[config.mk]
export PLATFORM = asap7
export DESIGN_NAME = fetch_sequencer
export DESIGN_NICKNAME = d
export VERILOG_FILES = /design/src/rtl/fetch_sequencer.sv
export SDC_FILE = /design/constraint.sdc
export NUM_CORES = 1
export LEC_CHECK = 0
export ABC_AREA = 1
export BUFFER_PORTS_ARGS = -buffer_cell BUFx2_ASAP7_75t_R
export CORE_AREA = 0.8 0.8 16.3 16.5
export CORNER = BC
export CTS_CLUSTER_SIZE = 40
export DETAILED_ROUTE_END_ITERATION = 8
export DIE_AREA = 0 0 17.1 17.3
export GPL_TIMING_DRIVEN = 0
export PLACE_DENSITY_LB_ADDON = 0.15
export SETUP_SLACK_MARGIN = 30.0
export SLEW_MARGIN = 5
export SYNTH_ARGS = -nofsm -noshare
export SYNTH_HDL_FRONTEND = slang
export SYNTH_SLANG_ARGS = --single-unit
export TNS_END_PERCENT = 50
[constraint.sdc]
# times in ps, capacitances in fF
create_clock -name i_clk -period 180 [get_ports i_clk]
set_clock_uncertainty 20 [all_clocks]
set_input_delay 36 -clock i_clk [delete_from_list [all_inputs] [get_ports i_clk]]
set_output_delay 36 -clock i_clk [all_outputs]
set_load 5 [all_outputs]
[src/rtl/fetch_sequencer.sv]
// fetch_sequencer
// Multi-cycle instruction fetch/execute sequencer for a simple RISC-V style
// core. Each instruction goes through FETCH (request held until the memory
// acks), EXEC (instruction register presented until execute reports done)
// and a single UPDATE cycle that strobes the PC and retires the instruction.
// A fetch that waits TIMEOUT cycles without an ack parks the FSM in FAULT
// until reset.
//
// Ports
//   i_clk, i_reset   clock, synchronous active-high reset
//   i_start          start pulse, honoured in IDLE only
//   i_pc             current PC, forwarded to o_imem_addr during FETCH
//   i_imem_ack       instruction memory ack, i_imem_rdata valid with it
//   i_imem_rdata     fetched instruction word
//   i_exec_done      execute/writeback finished (sampled in EXEC)
//   i_redirect       taken branch/jump, sampled with i_exec_done
//   i_halt           ecall/ebreak, sampled with i_exec_done
//   o_imem_req       fetch request (FETCH)
//   o_imem_addr      i_pc while o_imem_req is high, else 0
//   o_ir             instruction register
//   o_ir_valid       high in EXEC
//   o_pc_en          one-cycle PC update strobe (UPDATE)
//   o_pc_sel         0 = sequential PC, 1 = redirect target
//   o_instret        retired-instruction counter (wraps silently)
//   o_state          FSM state: IDLE=0 FETCH=1 EXEC=2 UPDATE=3 FAULT=4
//   o_fault          sticky fetch-timeout flag
//
// Handshake: the memory request is level-based; o_imem_req stays high for
// every FETCH cycle and the first cycle with i_imem_ack high completes the
// fetch. There is no backpressure on the ack side.
module fetch_sequencer #(
  parameter int TIMEOUT = 16
) (
  input  logic        i_clk,
  input  logic        i_reset,
  input  logic        i_start,
  input  logic [31:0] i_pc,
  input  logic        i_imem_ack,
  input  logic [31:0] i_imem_rdata,
  input  logic        i_exec_done,
  input  logic        i_redirect,
  input  logic        i_halt,
  output logic        o_imem_req,
  output logic [31:0] o_imem_addr,
  output logic [31:0] o_ir,
  output logic        o_ir_valid,
  output logic        o_pc_en,
  output logic        o_pc_sel,
  output logic [31:0] o_instret,
  output logic [2:0]  o_state,
  output logic        o_fault
);

  typedef enum logic [2:0] {
    S_IDLE   = 3'd0,
    S_FETCH  = 3'd1,
    S_EXEC   = 3'd2,
    S_UPDATE = 3'd3,
    S_FAULT  = 3'd4
  } state_t;

  localparam logic [7:0] LP_WAIT_LAST = 8'(TIMEOUT - 1);

  state_t      r_state;
  state_t      w_next;
  logic [7:0]  r_wait;
  logic [31:0] r_ir;
  logic [31:0] r_instret;
  logic        r_redirect;
  logic        r_halt;
  logic        r_fault;
  logic        w_wait_last;

  assign w_wait_last = (r_wait == LP_WAIT_LAST);

  // State register
  always_ff @(posedge i_clk) begin
    if (i_reset) begin
      r_state <= S_IDLE;
    end else begin
      r_state <= w_next;
    end
  end

  // Next state and decoded outputs
  always_comb begin
    w_next      = r_state;
    o_imem_req  = 1'b0;
    o_imem_addr = 32'h0;
    o_ir_valid  = 1'b0;
    o_pc_en     = 1'b0;
    o_pc_sel    = 1'b0;
    case (r_state)
      S_IDLE: begin
        if (i_start) w_next = S_FETCH;
      end
      S_FETCH: begin
        o_imem_req  = 1'b1;
        o_imem_addr = i_pc;
        // Ack wins over the timeout when both land in the same cycle.
        if (i_imem_ack)       w_next = S_EXEC;
        else if (w_wait_last) w_next = S_FAULT;
      end
      S_EXEC: begin
        o_ir_valid = 1'b1;
        if (i_exec_done) w_next = S_UPDATE;
      end
      S_UPDATE: begin
        o_pc_en  = 1'b1;
        o_pc_sel = r_redirect;
        w_next   = r_halt ? S_IDLE : S_FETCH;
      end
      S_FAULT: begin
        w_next = S_FAULT;
      end
      default: begin
        w_next = S_IDLE;
      end
    endcase
  end

  // Datapath registers
  always_ff @(posedge i_clk) begin
    if (i_reset) begin
      r_wait     <= 8'd0;
      r_ir       <= 32'h0;
      r_instret  <= 32'h0;
      r_redirect <= 1'b0;
      r_halt     <= 1'b0;
      r_fault    <= 1'b0;
    end else begin
      // Wait counter is held at zero outside FETCH so every FETCH entry
      // starts counting from zero.
      if (r_state == S_FETCH) begin
        if (i_imem_ack) begin
          r_ir   <= i_imem_rdata;
          r_wait <= 8'd0;
        end else if (w_wait_last) begin
          r_fault <= 1'b1;
          r_wait  <= 8'd0;
        end else begin
          r_wait <= r_wait + 8'd1;
        end
      end else begin
        r_wait <= 8'd0;
      end

      if (r_state == S_EXEC && i_exec_done) begin
        r_redirect <= i_redirect;
        r_halt     <= i_halt;
      end

      if (r_state == S_UPDATE) begin
        r_instret <= r_instret + 32'd1;
      end
    end
  end

  assign o_ir      = r_ir;
  assign o_instret = r_instret;
  assign o_state   = r_state;
  assign o_fault   = r_fault;

endmodule

**After elaboration in Yosys (flattened, before gate mapping)**

Cells that the tools add are included.

- Bits in writable memories: 0
- Output and inout port bits: 104
- Word-level logic and storage cells: 36
- Memories kept: 0
- Latch bits: 0
- ROM bits: 0
- Flip-flop bits (word level): 78
- Bits of input ports: 71

- $add $sub $neg: 2
- Equality and inequality tests: 8
- Shifts and indexed selects: 0
- Muxes and demuxes: 11
- Reductions and logical operators: 6
- $mul: 0
- Order comparisons: 0
- Divide/modulo/power cells: 0
- Bitwise operators: 2

Operators by type and width:

| operator | number |
|---|---|
| 32-bit by 1-bit adder with 32-bit output (second input constant) | 1 |
| 32-bit 2-to-1 mux | 1 |
| 3-bit case mux with 5 select lines | 1 |
| 3-bit 2-to-1 mux | 4 |
| 8-bit by 1-bit adder with 8-bit output (second input constant) | 1 |
| 8-bit by 4-bit equality test with 1-bit output (second input constant) | 1 |
| 3-bit by 2-bit equality test with 1-bit output (second input constant) | 2 |
| 3-bit AND reduction | 2 |
| 1-bit 2-to-1 mux | 5 |
| 2-bit != test (second input constant) | 2 |
| 4-bit OR reduction | 1 |
| 3-bit by 1-bit equality test with 1-bit output (second input constant) | 1 |
| 3-bit equality test (second input constant) | 1 |
| 3-bit logical NOT | 1 |
| 3-bit != test (second input constant) | 1 |
| 1-bit inverter | 2 |
| 2-bit AND reduction | 1 |
| 1-bit logical AND | 1 |

**Logic depth before layout (Yosys ltp)**

Gate-level depths: netlist of the first run.

- Depth after elaboration: 4
- Depth in mapped cells: 9

**Worst setup path after synthesis of the first run**

Ideal clock, no wire load.

- Path type: register to output
- From: register r_state[0], in the netlist o_state[0]
- To: output o_imem_addr[22]
- Slack: -29.6 ps
- Cell stages (with the launch flop): 6
- Data arrival time: 153.6 ps
- Cells stage by stage: DFFHQNx1 INVx5 AND3x1 BUFx3 BUFx2 AND2x2

- Longest elaborated chain between the ends: 2

Ends and longest elaborated chain:

| what | line | RTL |
|---|---|---|
| start, declared | 64 | `state_t r_state;` |
| start signal, assigned | 81 | `r_state <= w_next;` |
| 3-bit by 1-bit equality test with 1-bit output | 93 | `case (r_state)` |
| 32-bit 2-to-1 mux | 93 |  |
| end, declared | 44 | `output logic [31:0] o_imem_addr,` |

No other way between the ends.

**Worst setup path in the final report of the first run**

- From: register r_state[0], in the netlist o_state[0]
- To: output o_imem_addr[26]

The elaborated chain is that of the path after synthesis.

==> impl_metrics.json, run 1 <==
{
  "postRouteAntennaNets": 0,
  "relSlewSlack_pct": 84.13,
  "final_nets": 900,
  "die_w_um": 17.10,
  "worstPathArrival_ps": 191,
  "vdd.ir_drop.worst_uv": 5739,
  "clock_path_buffers": 2,
  "dr.pass1.iters": 2,
  "drc_errors": 0,
  "synthAdderAreaFrac_pct": 0,
  "die_area_um2": 295.8,
  "initial_core_util_pct": 27.39,
  "htreeDepth": 3,
  "fp.coreArea_um2": 241.9,
  "min_from": "i_imem_rdata[8]",
  "use_m2_pct": 17.62,
  "grt_first_pass_wirelength_um": 2800,
  "use_m3_pct": 13.72,
  "num_io_pins": 175,
  "end_kind": "output port",
  "yosysUniqueCellTypes": 33,
  "drv_slew": 0,
  "worstPathMaxFanout": 6,
  "die_y_um": 17.30,
  "syn_area_per_cell_um2": 0.1207,
  "rsz0062_at_grt": "yes",
  "synth_top_area_share_pct": 34.33,
  "yosys_warnings": 1,
  "drtIter0Drc": 70,
  "insertion_delay_ps": 49,
  "synthCells": 549,
  "routedWlPerCell_um": 1.861,
  "worstHoldPathType": "primary input to register",
  "cellLeakagePower_nw": 81.05,
  "synth_comb_area_leader": "simple AND/OR/NAND/NOR gates",
  "grt_max_degree": 14,
  "setup_viol": 143,
  "layout_min_cycle_time_ps": 247.1,
  "ys_top_cells_by_area": "DFFHQNx1 (34%), OA21x2 (11%), AND2x2 (7.0%)",
  "antenna_cells_inserted": 0,
  "numPortBuffers": 173,
  "grt_use_m4_pct": 2.887,
  "p_per_area_nw_per_um2": 19700,
  "cts_tree": "built",
  "track_usage_pct": 7.359,
  "worst_slew_pin_slew_ps": 50.77,
  "grt_busiest_layer": "M2",
  "synth-simple-area-share_pct": 36.84,
  "cp_data_required_time_ps": 124,
  "fmax_mhz": 4047,
  "yosysMostFrequentCell": "INVx1",
  "critPathLaunch": "o_state[0]",
  "setup_ws_ps": -67.07,
  "syn_nets": 620,
  "grt_pass1_vias": 5428,
  "fin_tns_setup_ps": -5290,
  "synth-compound-area-share_pct": 18.62,
  "hpwl_um": 1281,
  "regToRegStartpoint": "o_state[0]",
  "yosysSeqAreaShare_pct": 34.33,
  "netlist_area_um2": 66.25,
  "finalCritPeriodShare_pct": 137.3,
  "totalWireLength_um": 1768,
  "power.total_w": 0.002062,
  "routabilityCongestion": 0.5380,
  "cts-root-buf": "BUFx4",
  "async_flop_share_pct": 0,
  "ys.flop_type": "DFFHQNx1",
  "num_vias": 5480,
  "utilization_pct": 43.27,
  "fill_cells": 1198,
  "area_delta_synth_final_pct": 57.97,
  "outcome": "finished with violations",
  "hold_viol": 0,
  "clk_pin_slew_ps": 20,
  "clock_sinks": 78,
  "worstSetupPathType": "register to output port",
  "synth-seq-cells": 78,
  "rows": 58,
  "layout-drive-gt1-share_pct": 63.43,
  "synthXorXnorAreaFrac_pct": 0.2421,
  "yosys.area.top_type": "DFFHQNx1",
  "numCtsBuffers": 9,
  "violations": "setup timing",
  "viasPerCell": 5.768,
  "grt_overflow": 0,
  "yosys-top-cells-count": "INVx1 (87), DFFHQNx1 (78), OA21x2 (72)",
  "cap_viol_max_count": 0,
  "start_kind": "register"
}
## layer usage
| metal | wire length [µm] | share of wire [%] | up-vias |
|---|---|---|---|
| M7 | 0 | 0 | - |
| M6 | 0 | 0 | 0 |
| M5 | 49 | 2.8 | 0 |
| M4 | 147 | 8.3 | 64 |
| M3 | 792 | 45 | 270 |
| M2 | 779 | 44 | 2875 |
| M1 | - | - | 2271 |
## worst max-delay path: stages, from the launching register on
cell and delay, ps:
DFFHQNx2 53, INVx5 8, AND3x4 20, BUFx12f 16, BUFx12f 15, AND2x4 14, BUFx6f 13
## placed cells by master, fill, tap and decap left out, types with 22 or more instances in the layout
| master | netlist | routed |
|---|---|---|
| BUFx6f | 1 | 85 |
| BUFx2 | 11 | 121 |
| AND2x4 | 6 | 36 |
| DFFHQNx1 | 78 | 63 |
| NOR2x1 | 53 | 53 |
| NAND2x1 | 45 | 38 |
| OA21x2 | 72 | 72 |
| INVx1 | 87 | 63 |
| AND2x2 | 53 | 23 |
| AND3x1 | 24 | 22 |
| BUFx3 | 13 | 73 |
## where the power goes
group          internal (W)  switching, W
Clock              0.000418      0.000256
Combinational      0.000377      0.000295
Sequential         0.000703     0.0000133
## worst paths after layout
check | to | slack (ps) | cells past startpoint
min | o_ir[8] | 2 | 4
max reg2reg | o_instret[27] | -59 | 11
min reg2reg | r_wait[0] | 23 | 1
max | o_imem_addr[26] | -67 | 6
## state kept, by name, summed over array words and instances, names as in the netlist
| signal | flops |
|---|---|
| o_instret | 32 |
| o_ir | 32 |
| r_wait | 8 |
| o_state | 3 |
| o_fault | 1 |
| r_halt | 1 |
| r_redirect | 1 |
## cell type report
type                       count  area, µm²  area share (%)
multi-input combinational    354      39.53           37.77
clock buffer                  15      2.726           2.605
buffer                        27      3.849           3.678
clock inverter                 1    0.07290         0.06966
timing repair buffer         268      27.51           26.29
inverter                      91      4.622           4.416
tap                          116      3.383           3.232
sequential                    78      22.96           21.94
## per-stage QoR
step / setup slack, ps / hold slack, ps / instance area (µm²) / instances
4_1_cts: -67.06 / 0.2088 / 102.1 / 935
3_5_place_dp: -31.18 / 23.01 / 84.94 / 838
5_1_grt: -74.04 / 0.09503 / 104.7 / 950
2_1_floorplan: -21.31 / 20.90 / 68.95 / 549
3_3_place_gp: -29.79 / 21.90 / 84.94 / 838
6_report: -67.07 / 2.363 / 104.7 / 950
## kinds of logic (layout without fill, tap and decap cells)
kind of cell	count (synthesis)	in the layout
flip-flops	78	78
AND/OR/NAND/NOR	235	236
AO/OA/AOI/OAI	117	117
buffers and inverters	118	402
XOR/XNOR	1	1
## timing repair
| action | 4_1_cts | 5_1_grt |
|---|---|---|
| hold buffers | 37 | 11 |
| setup buffers | 33 | 4 |
| pin swaps | 29 | 33 |
| resized for setup | 297 | 37 |
| cloned | 11 | 0 |
| endpoints found under the hold margin | 42 | 11 |
| endpoints found under the setup margin | 182 | 182 |
Note: power is estimated with default switching activity, not from simulation.
==> run 2: changes to the inputs <==
ABC_AREA = unset   (was 1)
CORE_AREA = 0.8 0.8 14.9 15.1   (was 0.8 0.8 16.3 16.5)
DIE_AREA = 0 0 15.7 15.9   (was 0 0 17.1 17.3)
HOLD_SLACK_MARGIN = 15.0   (was unset)
==> run 2 against run 1 <==
Effect of this change: via count is 1.4% lower; highest routed layer unchanged; setup slack worse by 2.5 ps; synthesized cell count is 19% lower; sequential power is 3% lower; combinational power is 21% lower; clock-buffer cell count is 4 lower; sequential share of layout area is 1.7 points higher; the flow still finishes with violations (setup timing).
==> impl_metrics.json, run 2 <==
{
  "outcome": "finished with violations",
  "violations": "setup timing",
  "grt_pass1_vias": 5308,
  "yosys_warnings": 1,
  "die_w_um": 15.70,
  "drtIter0Drc": 73,
  "track_usage_pct": 7.865,
  "rows": 52,
  "drv_slew": 0,
  "insertion_delay_ps": 49,
  "path_common_cell": "BUFx12f",
  "num_vias": 5402,
  "netlist_area_um2": 54.30,
  "routedWlPerCell_um": 1.794,
  "grt_overflow": 0,
  "synth_top_area_share_pct": 41.89,
  "worstPathArrival_ps": 194,
  "hpwl_um": 1063,
  "totalWireLength_um": 1631,
  "fin_tns_setup_ps": -4881,
  "p_per_area_nw_per_um2": 18650,
  "final_nets": 871,
  "fmax_mhz": 4006,
  "post-place-ws_ps": -55.09,
  "yosys.area.top_type": "DFFHQNx1",
  "syn_area_per_cell_um2": 0.1223,
  "worstPathMaxFanout": 5,
  "min_from": "o_fault",
  "clock_sinks": 78,
  "setup_ws_ps": -69.60,
  "synth-seq-cells": 78,
  "viasPerCell": 5.943,
  "final_cell_mix": "BUFx2 (190), BUFx3 (91), BUFx6f (84)",
  "numPortBuffers": 173,
  "worst_slew_pin_slew_ps": 49.77,
  "final_common_cell": "BUFx2",
  "worstPathCellList": "INVx3 > AND3x4 > BUFx12f > BUFx12f > AND2x4 > BUFx6f",
  "synthCells": 444,
  "worstSetupPathType": "register to output port",
  "grt_busiest_layer": "M2",
  "layout-drive-gt1-share_pct": 67.33,
  "grt_first_pass_wirelength_um": 2513,
  "async_flop_share_pct": 0,
  "use_m2_pct": 17.23,
  "die_area_um2": 249.6,
  "clock_path_buffers": 2,
  "ys_top_cells_by_area": "DFFHQNx1 (42%), OA211x2 (7.5%), AND2x2 (6.8%)",
  "clk_pin_slew_ps": 20,
  "regToRegStartpoint": "o_state[2]",
  "num_io_pins": 175,
  "numCtsBuffers": 9,
  "postRouteAntennaNets": 0,
  "start_kind": "register",
  "antenna_cells_inserted": 0,
  "rsz0062_at_grt": "yes",
  "die_y_um": 15.90,
  "cts_tree": "built",
  "cp_data_required_time_ps": 124,
  "worstHoldPathType": "register to register",
  "ys.flop_type": "DFFHQNx1",
  "yosysMostFrequentCell": "DFFHQNx1",
  "cts-root-buf": "BUFx4",
  "relSlewSlack_pct": 84.45,
  "yosys-top-cells-count": "DFFHQNx1 (78), INVx1 (72), AND2x2 (42)",
  "setup_viol": 144,
  "area_delta_synth_final_pct": 77.95,
  "cap_viol_max_count": 0,
  "end_kind": "output port",
  "cellLeakagePower_nw": 78.44,
  "use_m3_pct": 15.92,
  "htreeDepth": 3,
  "syn_nets": 515,
  "dr.pass1.iters": 3,
  "slowest_delay_ps": 50,
  "utilization_pct": 49.02,
  "finalCritPeriodShare_pct": 138.7,
  "routabilityCongestion": 0.5551,
  "yosysUniqueCellTypes": 29,
  "grt_use_m4_pct": 2.385,
  "fp.coreArea_um2": 197.1,
  "worst_path_max_delay_cell": "DFFHQNx2",
  "drc_errors": 0,
  "layout_min_cycle_time_ps": 249.6,
  "hold_viol": 0,
  "vdd.ir_drop.worst_uv": 5555,
  "critPathLaunch": "o_state[0]",
  "yosysSeqAreaShare_pct": 41.89,
  "initial_core_util_pct": 27.54,
  "grt_max_degree": 16
}
run 2: cell count changes after synthesis, sizes merged, moves of 10 or more:
cell   delta
INV      -18
OA211    +33
AND2     -17
OR2      +10
AO21     +24
OR3      +33
OR4      +11
OA21     -69
NAND2    -34
NOR2     -62
run 2: timing repair:
| item | 4_1_cts | 5_1_grt |
|---|---|---|
| cloned | 6 | 2 |
| hold buffers | 110 | 0 |
| pin swaps | 32 | 20 |
| setup buffers | 43 | 11 |
| resized for setup | 287 | 35 |
| hold endpoints to repair | 49 | 0 |
| setup endpoints to repair | 182 | 182 |
run 2: worst paths after layout:
path / to / slack, ps / depth (start not counted)
worst max register to register: o_instret[29] / -55 / 8
worst min-delay path: o_fault / 17 / 1
worst max-delay path: o_imem_addr[13] / -70 / 6
worst min register to register: o_fault / 17 / 1
run 2: cells by family after synthesis:
logic type	synth area share, %
AO/OA/AOI/OAI	18.34
XOR/XNOR	2.685
buffers and inverters	10.10
flip-flops	41.89
AND/OR/NAND/NOR	26.99
run 2: where the power goes:
| group | leakage (nW) | total, W | switching [W] | internal [W] |
|---|---|---|---|---|
| clock | 2.02 | 0.000572 | 0.000281 | 0.000291 |
| sequential | 13.3 | 0.000697 | 0.00000874 | 0.000688 |
| combinational | 63.2 | 0.000533 | 0.000232 | 0.000300 |
run 2: layer usage:
metal,vias to the layer above,wire [µm]
M1,2179,-
M2,2850,649
M3,281,752
M4,92,153
M5,0,76
M6,0,0
M7,-,0
run 2: final cells by class:
| type | count | area (µm²) |
|---|---|---|
| clock buffer | 11 | 1.793 |
| buffer | 29 | 3.776 |
| timing repair buffer | 345 | 32.21 |
| tap | 104 | 3.033 |
| inverter | 73 | 3.835 |
| sequential | 78 | 22.89 |
| fill | 998 | 100.5 |
| multi-input combinational | 264 | 28.34 |
| clock inverter | 5 | 0.7436 |
run 2: metrics by stage:
step                      instance area, µm²  std cells  total power [W]  hold WS [ps]
final                                  96.62        909         0.001802         16.80
after detailed placement               72.55        721         0.001098         16.73
after global routing                   96.62        909         0.001845         17.55
after global placement                 72.55        721         0.001096         16.87
after floorplan                        56.91        444        0.0009897         15.36
after CTS                              94.46        896         0.001803         16.12
run 2: worst max-delay path, delay by kind of cell (launching register included):
family | cells | cell delay, ps
AND/OR/NAND/NOR | 2 | 38
buffers and inverters | 4 | 52
flip-flops | 1 | 50
==> run 3: changes to the inputs <==
CORE_AREA = 0.8 0.8 11.9 12.1   (was 0.8 0.8 14.9 15.1)
DIE_AREA = 0 0 12.7 12.9   (was 0 0 15.7 15.9)
MAX_ROUTING_LAYER = M5   (was unset)
==> run 3 against run 2 <==
Effect of this change: the flow still finishes with violations (setup timing); final cell count down 1.9%; combinational power up 4.7%; total power up 0.17%; register-to-register slack better by 3 ps; clock power fell by 4.0%; sequential cell count is the same; design area increased by 0.24%; setup slack better by 2.8 ps; sequential power barely moved; clock-buffer cell count up 1; critical path type unchanged; highest routed layer unchanged.
==> impl_metrics.json, run 3 (same netlist as run 2, synthesis figures left out) <==
{
  "num_io_pins": 175,
  "utilization_pct": 79.04,
  "totalWireLength_um": 1795,
  "power.total_w": 0.001805,
  "rows": 41,
  "routedWlPerCell_um": 2.012,
  "final_common_cell": "BUFx2",
  "die_w_um": 12.70,
  "numPortBuffers": 173,
  "worst_slew_pin_slew_ps": 49.43,
  "cp_data_required_time_ps": 124,
  "cts-root-buf": "BUFx4",
  "grt_first_pass_wirelength_um": 2633,
  "outcome": "finished with violations",
  "seq_area_um2": 22.91,
  "final_cell_mix": "BUFx2 (190), BUFx6f (95), BUFx3 (88)",
  "viasPerCell": 6.336,
  "clock_sinks": 78,
  "drtIter0Drc": 100,
  "setup_ws_ps": -66.80,
  "worstSetupPathType": "register to output port",
  "setup_viol": 137,
  "worstPathMaxFanout": 8,
  "rsz0062_at_grt": "yes",
  "p_per_area_nw_per_um2": 18630,
  "grt_overflow": 0,
  "routabilityCongestion": 0.6103,
  "drv_slew": 0,
  "num_vias": 5652,
  "worstPathArrival_ps": 191,
  "grt_max_degree": 15,
  "finalCritPeriodShare_pct": 137.1,
  "hold_viol": 0,
  "postRouteAntennaNets": 0,
  "die_area_um2": 163.8,
  "die_y_um": 12.90,
  "layout_min_cycle_time_ps": 246.8,
  "antenna_cells_inserted": 0,
  "start_kind": "register",
  "hpwl_um": 972,
  "fmax_mhz": 4052,
  "relSlewSlack_pct": 84.55,
  "cellLeakagePower_nw": 79.69,
  "worstHoldPathType": "register to register",
  "track_usage_pct": 16.09,
  "numCtsBuffers": 9,
  "vdd.ir_drop.worst_uv": 13700,
  "clk_pin_slew_ps": 20,
  "initial_core_util_pct": 44.31,
  "fill_cells": 527,
  "layout-drive-gt1-share_pct": 67.78,
  "final_nets": 876,
  "htreeDepth": 3,
  "area_delta_synth_final_pct": 78.38,
  "grt_pass1_vias": 5488,
  "multi_input_area_um2": 28.42,
  "dr.pass1.iters": 4,
  "drc_errors": 0,
  "end_kind": "output port",
  "cap_viol_max_count": 0,
  "fp.coreArea_um2": 122.5,
  "cts_tree": "built",
  "violations": "setup timing",
  "clock_path_buffers": 2,
  "insertion_delay_ps": 48
}
[run 3: changes by cell type in the layout (fill, tap and decap cells not counted), sizes merged]
cell	change
BUF	+6
INV	-1
[run 3: per-stage QoR]
stage / instances / setup slack (ps) / TNS (ps) / hold WS, ps / cell area [µm²]
2_1_floorplan: 444 / -45.20 / -2250 / 15.36 / 56.91
3_3_place_gp: 699 / -53.22 / -2957 / 16.59 / 71.91
3_5_place_dp: 699 / -53.93 / -3019 / 16.70 / 71.91
4_1_cts: 876 / -65.37 / -4138 / 16.04 / 93.30
5_1_grt: 892 / -73.60 / -5532 / 18.87 / 96.85
6_report: 892 / -66.80 / -4809 / 17.11 / 96.85
[run 3: path summary, 6_finish.rpt]
check                     to  cells past startpoint        from  slack (ps)
max          o_imem_addr[21]                      6  o_state[0]         -67
min                  o_fault                      1     o_fault          17
max reg2reg    o_instret[10]                      7  o_state[0]         -51
min reg2reg          o_fault                      1     o_fault          17
[run 3: worst max-delay path, cell delays in order (launching register included)]
cell      delay (ps)
DFFHQNx2          48
INVx3              8
AND3x4            22
BUFx12f           16
BUFx6f            16
AND2x4            15
BUFx6f            13
[run 3: metal layers]
metal | share of wire, % | routed length, µm | GRT usage [%] | vias to the layer above
M7 | 0 | 0 | - | -
M3 | 50 | 890 | 26.20 | 419
M5 | 4.8 | 86 | 4.072 | 0
M1 | - | - | - | 2189
M6 | 0 | 0 | - | 0
M4 | 9.9 | 177 | 3.344 | 103
M2 | 36 | 641 | 26.39 | 2941
[run 3: repair_timing]
| item | CTS | global route |
|---|---|---|
| setup buffers | 47 | 12 |
| resized for setup | 270 | 77 |
| hold endpoints to repair | 49 | 0 |
| pin swaps | 16 | 45 |
| gates cloned | 5 | 4 |
| endpoints found under the setup margin | 182 | 182 |
| hold buffers | 109 | 0 |
[run 3: final cells by class]
| cell class | instances | area share [%] |
|---|---|---|
| plain buffers | 29 | 3.839 |
| multi-input cells | 264 | 29.34 |
| clock inverters | 4 | 0.6021 |
| clock buffers | 12 | 1.927 |
| flip-flops and latches | 78 | 23.65 |
| well taps | 82 | 2.469 |
| repair buffers | 350 | 34.23 |
| inverters | 73 | 3.944 |
[run 3: power breakdown]
part / total (W) / internal (W) / leakage (nW) / switching [W]
Combinational: 0.000558 / 0.000312 / 64.5 / 0.000246
Clock: 0.000549 / 0.000290 / 1.93 / 0.000258
Sequential: 0.000698 / 0.000689 / 13.3 / 0.00000931
Total: 0.00180 / 0.00129 / 79.7 / 0.000514
